File: config.mk
export PLATFORM = ihp-sg13g2
export DESIGN_NAME = dm_cache_wb
export DESIGN_NICKNAME = d
export VERILOG_FILES = /design/src/rtl/dm_cache_wb.sv
export SDC_FILE = /design/constraint.sdc
export NUM_CORES = 1
export LEC_CHECK = 0
export BUFFER_PORTS_ARGS = -buffer_cell sg13g2_buf_1
export CORE_MARGIN = 30
export CORE_UTILIZATION = 50
export CTS_BUF_LIST = sg13g2_buf_8
export DETAILED_ROUTE_END_ITERATION = 12
export GPL_ROUTABILITY_DRIVEN = 0
export GPL_TIMING_DRIVEN = 0
export PLACE_DENSITY = 0.68
export SLEW_MARGIN = 25
export SYNTH_ARGS = -nofsm -noshare
export SYNTH_HDL_FRONTEND = slang
export SYNTH_SLANG_ARGS = --single-unit
File: constraint.sdc
create_clock -name clk -period 2.88 [get_ports clk]
set_clock_uncertainty 0.2 [all_clocks]
set_input_delay 0.576 -clock clk [delete_from_list [all_inputs] [get_ports clk]]
set_output_delay 0.576 -clock clk [all_outputs]
set_load 0.05 [all_outputs]
File: src/rtl/dm_cache_wb.sv
// dm_cache_wb: direct-mapped, write-back, write-allocate cache between a CPU
// word port and a word-serial main-memory port.
//   hit        : the request completes through RESP one cycle after it is seen
//   clean miss : FILL a block word by word, then re-look-up (now a hit)
//   dirty miss : WB the victim block word by word, then FILL
// Optional macro CACHE_STATS_EN adds hit/miss counters. Without it hit_cnt
// and miss_cnt are tied to zero and no counter flops exist.
module dm_cache_wb #(
   parameter int WORD_SIZE   = 16,
   parameter int LINES       = 4,
   parameter int BLOCK_WORDS = 4
) (
   input  logic                 clk,
   input  logic                 reset_n,
   input  logic                 readC,
   input  logic                 writeC,
   input  logic [WORD_SIZE-1:0] address,
   input  logic [WORD_SIZE-1:0] data_in,
   output logic [WORD_SIZE-1:0] data_out,
   output logic                 readyC,
   output logic                 readM,
   output logic                 writeM,
   output logic [WORD_SIZE-1:0] addressM,
   input  logic [WORD_SIZE-1:0] dataM_in,
   output logic [WORD_SIZE-1:0] dataM_out,
   input  logic                 readyM,
   output logic [WORD_SIZE-1:0] hit_cnt,
   output logic [WORD_SIZE-1:0] miss_cnt
);

   // state  | meaning
   // IDLE   | waiting for a request; performs the tag lookup
   // WB     | writing the dirty victim block back, one word per readyM
   // FILL   | reading the requested block in, one word per readyM
   // RESP   | readyC pulse for one cycle
   localparam logic [1:0] S_IDLE = 2'd0;
   localparam logic [1:0] S_WB   = 2'd1;
   localparam logic [1:0] S_FILL = 2'd2;
   localparam logic [1:0] S_RESP = 2'd3;

   localparam int OFF = $clog2(BLOCK_WORDS);
   localparam int IDX = $clog2(LINES);
   localparam int TAG = WORD_SIZE - IDX - OFF;
   localparam logic [OFF-1:0] LAST_WORD = OFF'(BLOCK_WORDS - 1);

   logic [1:0]           state;
   logic [OFF-1:0]       cnt;
   logic [LINES-1:0]     valid_q;
   logic [LINES-1:0]     dirty_q;
   logic [TAG-1:0]       tag_q  [LINES];
   logic [WORD_SIZE-1:0] data_q [LINES*BLOCK_WORDS];

   logic [TAG-1:0] req_tag;
   logic [IDX-1:0] req_idx;
   logic [OFF-1:0] req_off;
   logic           req;
   logic           req_wr;
   logic           hit;
   logic           victim_dirty;
   logic           last_word;
   logic           lookup;
   logic           fill_beat;
   logic           fill_done;

   assign req_tag = address[WORD_SIZE-1 -: TAG];
   assign req_idx = address[OFF +: IDX];
   assign req_off = address[0 +: OFF];

   // Both request lines high is treated as a write.
   assign req          = readC | writeC;
   assign req_wr       = writeC;
   assign hit          = valid_q[req_idx] && (tag_q[req_idx] == req_tag);
   assign victim_dirty = valid_q[req_idx] && dirty_q[req_idx];
   assign last_word    = (cnt == LAST_WORD);
   assign lookup       = (state == S_IDLE) && req;
   assign fill_beat    = (state == S_FILL) && readyM;
   assign fill_done    = fill_beat && last_word;

   assign readyC = (state == S_RESP);
   assign readM  = (state == S_FILL);
   assign writeM = (state == S_WB);

   // Memory-side address and write data; zero whenever no beat is in progress.
   always_comb begin
      addressM  = '0;
      dataM_out = '0;
      if (state == S_WB) begin
         addressM  = {tag_q[req_idx], req_idx, cnt};
         dataM_out = data_q[{req_idx, cnt}];
      end else if (state == S_FILL) begin
         addressM  = {req_tag, req_idx, cnt};
      end
   end

   // Controller: lookup, writeback/refill sequencing, line status, read data.
   always_ff @(posedge clk) begin
      if (!reset_n) begin
         state    <= S_IDLE;
         cnt      <= '0;
         valid_q  <= '0;
         dirty_q  <= '0;
         data_out <= '0;
      end else begin
         case (state)
            S_IDLE: begin
               if (req) begin
                  cnt <= '0;
                  if (hit) begin
                     if (req_wr) dirty_q[req_idx] <= 1'b1;
                     else        data_out <= data_q[{req_idx, req_off}];
                     state <= S_RESP;
                  end else if (victim_dirty) begin
                     state <= S_WB;
                  end else begin
                     // The line is rewritten word by word; keep it invalid
                     // until the whole block has arrived.
                     valid_q[req_idx] <= 1'b0;
                     state            <= S_FILL;
                  end
               end
            end
            S_WB: begin
               if (readyM) begin
                  cnt <= cnt + 1'b1;
                  if (last_word) begin
                     valid_q[req_idx] <= 1'b0;
                     dirty_q[req_idx] <= 1'b0;
                     state            <= S_FILL;
                  end
               end
            end
            S_FILL: begin
               if (readyM) begin
                  cnt <= cnt + 1'b1;
                  if (last_word) begin
                     valid_q[req_idx] <= 1'b1;
                     dirty_q[req_idx] <= 1'b0;
                     state            <= S_IDLE;
                  end
               end
            end
            S_RESP: begin
               state <= S_IDLE;
            end
            default: begin
               state <= S_IDLE;
            end
         endcase
      end
   end

   // Line data: CPU write hits and refill words. Held off during reset so an
   // aborted refill cannot touch the array.
   always_ff @(posedge clk) begin
      if (reset_n) begin
         if (lookup && hit && req_wr) begin
            data_q[{req_idx, req_off}] <= data_in;
         end else if (fill_beat) begin
            data_q[{req_idx, cnt}] <= dataM_in;
         end
      end
   end

   // Tag store, written once the refilled block is complete.
   always_ff @(posedge clk) begin
      if (reset_n && fill_done) begin
         tag_q[req_idx] <= req_tag;
      end
   end

`ifdef CACHE_STATS_EN
   logic                 relook_q;
   logic [WORD_SIZE-1:0] hit_q;
   logic [WORD_SIZE-1:0] miss_q;

   // Hit/miss statistics; the hit that completes a refilled request is not
   // counted because that request was already counted as a miss.
   always_ff @(posedge clk) begin
      if (!reset_n) begin
         relook_q <= 1'b0;
         hit_q    <= '0;
         miss_q   <= '0;
      end else begin
         if (fill_done)              relook_q <= 1'b1;
         else if (state == S_IDLE)   relook_q <= 1'b0;
         if (lookup) begin
            if (!hit)                miss_q <= miss_q + 1'b1;
            else if (!relook_q)      hit_q  <= hit_q + 1'b1;
         end
      end
   end

   assign hit_cnt  = hit_q;
   assign miss_cnt = miss_q;
`else
   assign hit_cnt  = '0;
   assign miss_cnt = '0;
`endif

endmodule

==> impl_metrics.prom <==
# TYPE chip_impl_metric gauge
chip_impl_metric{name="postSynthRegisterBits",unit=""} 332
chip_impl_info{name="setup_repair_after_global_routing_missed_its_margin",value="true"} 1
chip_impl_metric{name="vias",unit=""} 27500
chip_impl_metric{name="seq_area_frac_synth",unit="%"} 34.8
chip_impl_metric{name="fanout_violations",unit=""} 0
chip_impl_metric{name="nNetsFinal",unit=""} 3561
chip_impl_metric{name="power.sequential.fraction",unit="%"} 51.1
chip_impl_metric{name="fraction_of_final_layout_cells_with_drive_strength_greater_than_1",unit="%"} 10.4
chip_impl_metric{name="port-buffer-count",unit=""} 86
chip_impl_metric{name="setup_viol_count_final",unit=""} 27
chip_impl_metric{name="fin_setup_tns",unit="ns"} -0.990
chip_impl_metric{name="area.sequential",unit="sq um"} 16300
chip_impl_metric{name="ant_nets",unit=""} 0
chip_impl_metric{name="ios",unit=""} 136
chip_impl_info{name="clock_tree_from_tritoncts",value="done"} 1
chip_impl_info{name="timing.setup.critical_path_class",value="in -> reg"} 1
chip_impl_metric{name="floorplan.initialDensity",unit="%"} 50.6
chip_impl_metric{name="total_leakage_power",unit="nW"} 2650
chip_impl_metric{name="detailed_place.area",unit="sq um"} 52300
chip_impl_metric{name="hpwl",unit="mm"} 144
chip_impl_metric{name="first_pass_grt_wire_length",unit="mm"} 239
chip_impl_metric{name="h-tree-depth",unit=""} 3
chip_impl_metric{name="finalHoldViolations",unit=""} 0
chip_impl_metric{name="max_cap_viol_count",unit=""} 0
chip_impl_metric{name="power_switching",unit="mW"} 2.93
chip_impl_metric{name="detailedRoute.firstIterationViolations",unit=""} 3706
chip_impl_info{name="synthFlopType",value="sg13g2_dfrbpq_1"} 1
chip_impl_metric{name="cellPowerDensity",unit="nW/um^2"} 206
chip_impl_info{name="yosysTopAreaCell",value="sg13g2_dfrbpq_1"} 1
chip_impl_metric{name="synth-warning-count",unit=""} 1
chip_impl_metric{name="ir_drop",unit="mV"} 5.73
chip_impl_metric{name="well_tap_count",unit=""} 0
chip_impl_metric{name="cp_data_required_time",unit="ns"} 2.88
chip_impl_metric{name="wl_per_cell",unit="um"} 51.0
chip_impl_metric{name="wirelength",unit="mm"} 179
chip_impl_metric{name="clock_sink_count",unit=""} 332
chip_impl_metric{name="grt_overflow",unit=""} 0
chip_impl_info{name="violated_checks",value="setup timing"} 1
chip_impl_metric{name="yosysUniqueCellTypes",unit=""} 34
chip_impl_metric{name="clkPwrFrac",unit="%"} 24.5
chip_impl_metric{name="fin_util",unit="%"} 59.8
chip_impl_metric{name="netlist_area",unit="sq um"} 46700
chip_impl_metric{name="pin_slew_with_the_least_headroom_to_its_limit",unit="ns"} 0.795
chip_impl_metric{name="cts_max_path_buffers",unit=""} 3
chip_impl_metric{name="max_freq",unit="MHz"} 333
chip_impl_metric{name="post-synth-top-area-fraction",unit="%"} 34.8
chip_impl_metric{name="grt_pass1_vias",unit=""} 25600
chip_impl_metric{name="post_synth_inst_count",unit=""} 2634
chip_impl_metric{name="drt_pre_antenna_iters",unit=""} 6
chip_impl_metric{name="ctsHoldBuffers",unit=""} 0
chip_impl_metric{name="fp-row-count",unit=""} 80
chip_impl_metric{name="syn_to_final_growth",unit="%"} 18.3
chip_impl_metric{name="cp_max_fo",unit=""} 8
chip_impl_info{name="status",value="finished, violations left"} 1
chip_impl_metric{name="grt_usage",unit="%"} 16.9
chip_impl_metric{name="multi_input_gate_area",unit="sq um"} 25100
chip_impl_info{name="synth.area.top_cells",value="sg13g2_dfrbpq_1 (35%), sg13g2_mux4_1 (14%), sg13g2_mux2_1 (10%)"} 1
chip_impl_metric{name="via_per_inst",unit=""} 7.80
chip_impl_metric{name="share_comb_of_total_power",unit="%"} 24.4
chip_impl_metric{name="dp_slack",unit="ns"} -1.64
chip_impl_info{name="critPathLaunchType",value="input port"} 1
chip_impl_metric{name="syn-mean-instance-area",unit="sq um"} 17.7
chip_impl_info{name="clk_root_buffer_cell",value="sg13g2_buf_8"} 1
chip_impl_metric{name="finalInstanceArea",unit="sq um"} 55200
chip_impl_metric{name="die_width",unit="um"} 366
chip_impl_metric{name="postLayoutSetupSlackWorst",unit="ns"} -0.119
chip_impl_metric{name="die-area",unit="sq um"} 134000
chip_impl_metric{name="layout.filler_cells",unit=""} 4775
chip_impl_metric{name="clk-insertion-delay-late",unit="ns"} 0.34
chip_impl_metric{name="fp.dieH",unit="um"} 366
chip_impl_metric{name="remaining_drc_errors",unit=""} 0
chip_impl_metric{name="tritoncts.num_buffers",unit=""} 51
chip_impl_metric{name="drv_slew",unit=""} 0
chip_impl_metric{name="antenna_violations_before_repair",unit=""} 0
chip_impl_metric{name="grt_max_degree",unit=""} 11
chip_impl_metric{name="power_report.internal_total",unit="mW"} 8.47
chip_impl_metric{name="core_region_area",unit="sq um"} 92300
chip_impl_metric{name="power.switching_fraction",unit="%"} 25.7
chip_impl_metric{name="arrival",unit="ns"} 3.00
chip_impl_metric{name="slew-limit-headroom",unit="%"} 68.3
chip_impl_info{name="setup.worst_path.end_class",value="flop"} 1
chip_impl_metric{name="clkSlewWorstSetupHoldPaths",unit="ns"} 0.03
chip_impl_metric{name="min_period",unit="ns"} 3.00
chip_impl_metric{name="final.period_utilization",unit="%"} 104
chip_impl_info{name="worstHoldPathType",value="reg -> reg"} 1
-- synth_stat cells, types with 14 or more instances --
cell and number:
sg13g2_buf_1 245, sg13g2_nand4_1 259, sg13g2_nand2_1 44, sg13g2_mux4_1 172
sg13g2_o21ai_1 20, sg13g2_buf_8 39, sg13g2_nand3b_1 257, sg13g2_buf_4 40
sg13g2_nor2_1 75, sg13g2_inv_1 272, sg13g2_a21oi_1 139, sg13g2_and2_1 63
sg13g2_buf_2 77, sg13g2_a221oi_1 258, sg13g2_mux2_1 264, sg13g2_dfrbpq_1 332
sg13g2_nand2b_1 20, sg13g2_xnor2_1 14
-- through the flow --
step	total power [mW]	hold slack, ns	instances
CTS	11.2	0.121	3494
global placement	8.21	0.108	3082
floorplan	7.58	0.0986	2996
global route	11.6	0.123	3516
detailed placement	8.39	0.109	3402
finish	11.4	0.119	3518
-- final timing paths --
check               from  cells past startpoint  slack (ns)            to
max              reset_n                     12       -0.12  data_q[3][3]
min          tag_q[2][6]                      1        0.12   tag_q[2][6]
max reg2reg     state[1]                     11        0.04  data_q[3][3]
min reg2reg  tag_q[2][6]                      1        0.12   tag_q[2][6]
-- registers in the layout, summed over array words and instances (netlist names) --
signal / flops
data_q: 256
valid_q: 4
cnt: 2
data_out: 16
dirty_q: 4
tag_q: 48
state: 2
-- placed cells by master, fill, tap and decap left out, types with 100 or more instances in the layout --
master	instances
sg13g2_buf_1	598
sg13g2_buf_2	116
sg13g2_buf_8	136
sg13g2_mux4_1	172
sg13g2_a21oi_1	100
sg13g2_dfrbpq_1	332
sg13g2_nand3b_1	257
sg13g2_mux2_1	264
sg13g2_a221oi_1	258
sg13g2_tiehi	332
sg13g2_nand4_1	259
sg13g2_inv_1	276
-- cell families after synthesis --
| family | Yosys count | share of synthesized area (%) |
|---|---|---|
| other | 2 | 0.0311 |
| flip-flops | 332 | 34.8 |
| AND/OR/NAND/NOR | 743 | 17.1 |
| buffers and inverters | 675 | 11.9 |
| multiplexers | 436 | 24.3 |
| XOR/XNOR | 15 | 0.466 |
| AO/OA/AOI/OAI | 431 | 11.4 |
-- worst max-delay path, stage by stage --
cell and delay (ns):
sg13g2_buf_1 0.06, sg13g2_buf_2 0.08, sg13g2_buf_1 0.18, sg13g2_nand2_1 0.16, sg13g2_nor2_1 0.08, sg13g2_buf_2 0.19, sg13g2_nand2_1 0.11, sg13g2_buf_1 0.15
sg13g2_buf_1 0.35, sg13g2_a21oi_1 0.67, sg13g2_nand4_1 0.29, sg13g2_nand3b_1 0.09
-- metal layers --
| metal | routed length, um | track usage [%] |
|---|---|---|
| Metal2 | 64800 | 33.7 |
| Metal3 | 75200 | 26.1 |
| Metal4 | 33100 | 7.77 |
| Metal5 | 6310 | 1.30 |
-- layout make-up --
cell class / count / share of cell area, %
timing repair buffer: 459 / 7.60
antenna: 2 / 0.0197
tie: 364 / 4.78
buffer: 403 / 7.57
sequential: 332 / 29.4
inverter: 272 / 2.68
clock buffer: 57 / 2.43
multi-input combinational: 1625 / 45.4
clock inverter: 4 / 0.0394
-- power groups by stage --
stage                     combinational, mW  clock (mW)  sequential, mW
after floorplan                        1.71           0            5.86
after global placement                 2.33           0            5.88
after detailed placement               2.51           0            5.88
after CTS                              2.61        2.76            5.82
after global routing                   2.84        2.94            5.83
final                                  2.78        2.80            5.83
-- repair_timing --
action | in CTS | in global routing
pin swaps | 17 | 11
setup buffers | 31 | 21
resized for setup | 128 | 38
setup endpoints to repair | 305 | 251
Note: power is estimated with default switching activity, not from simulation.
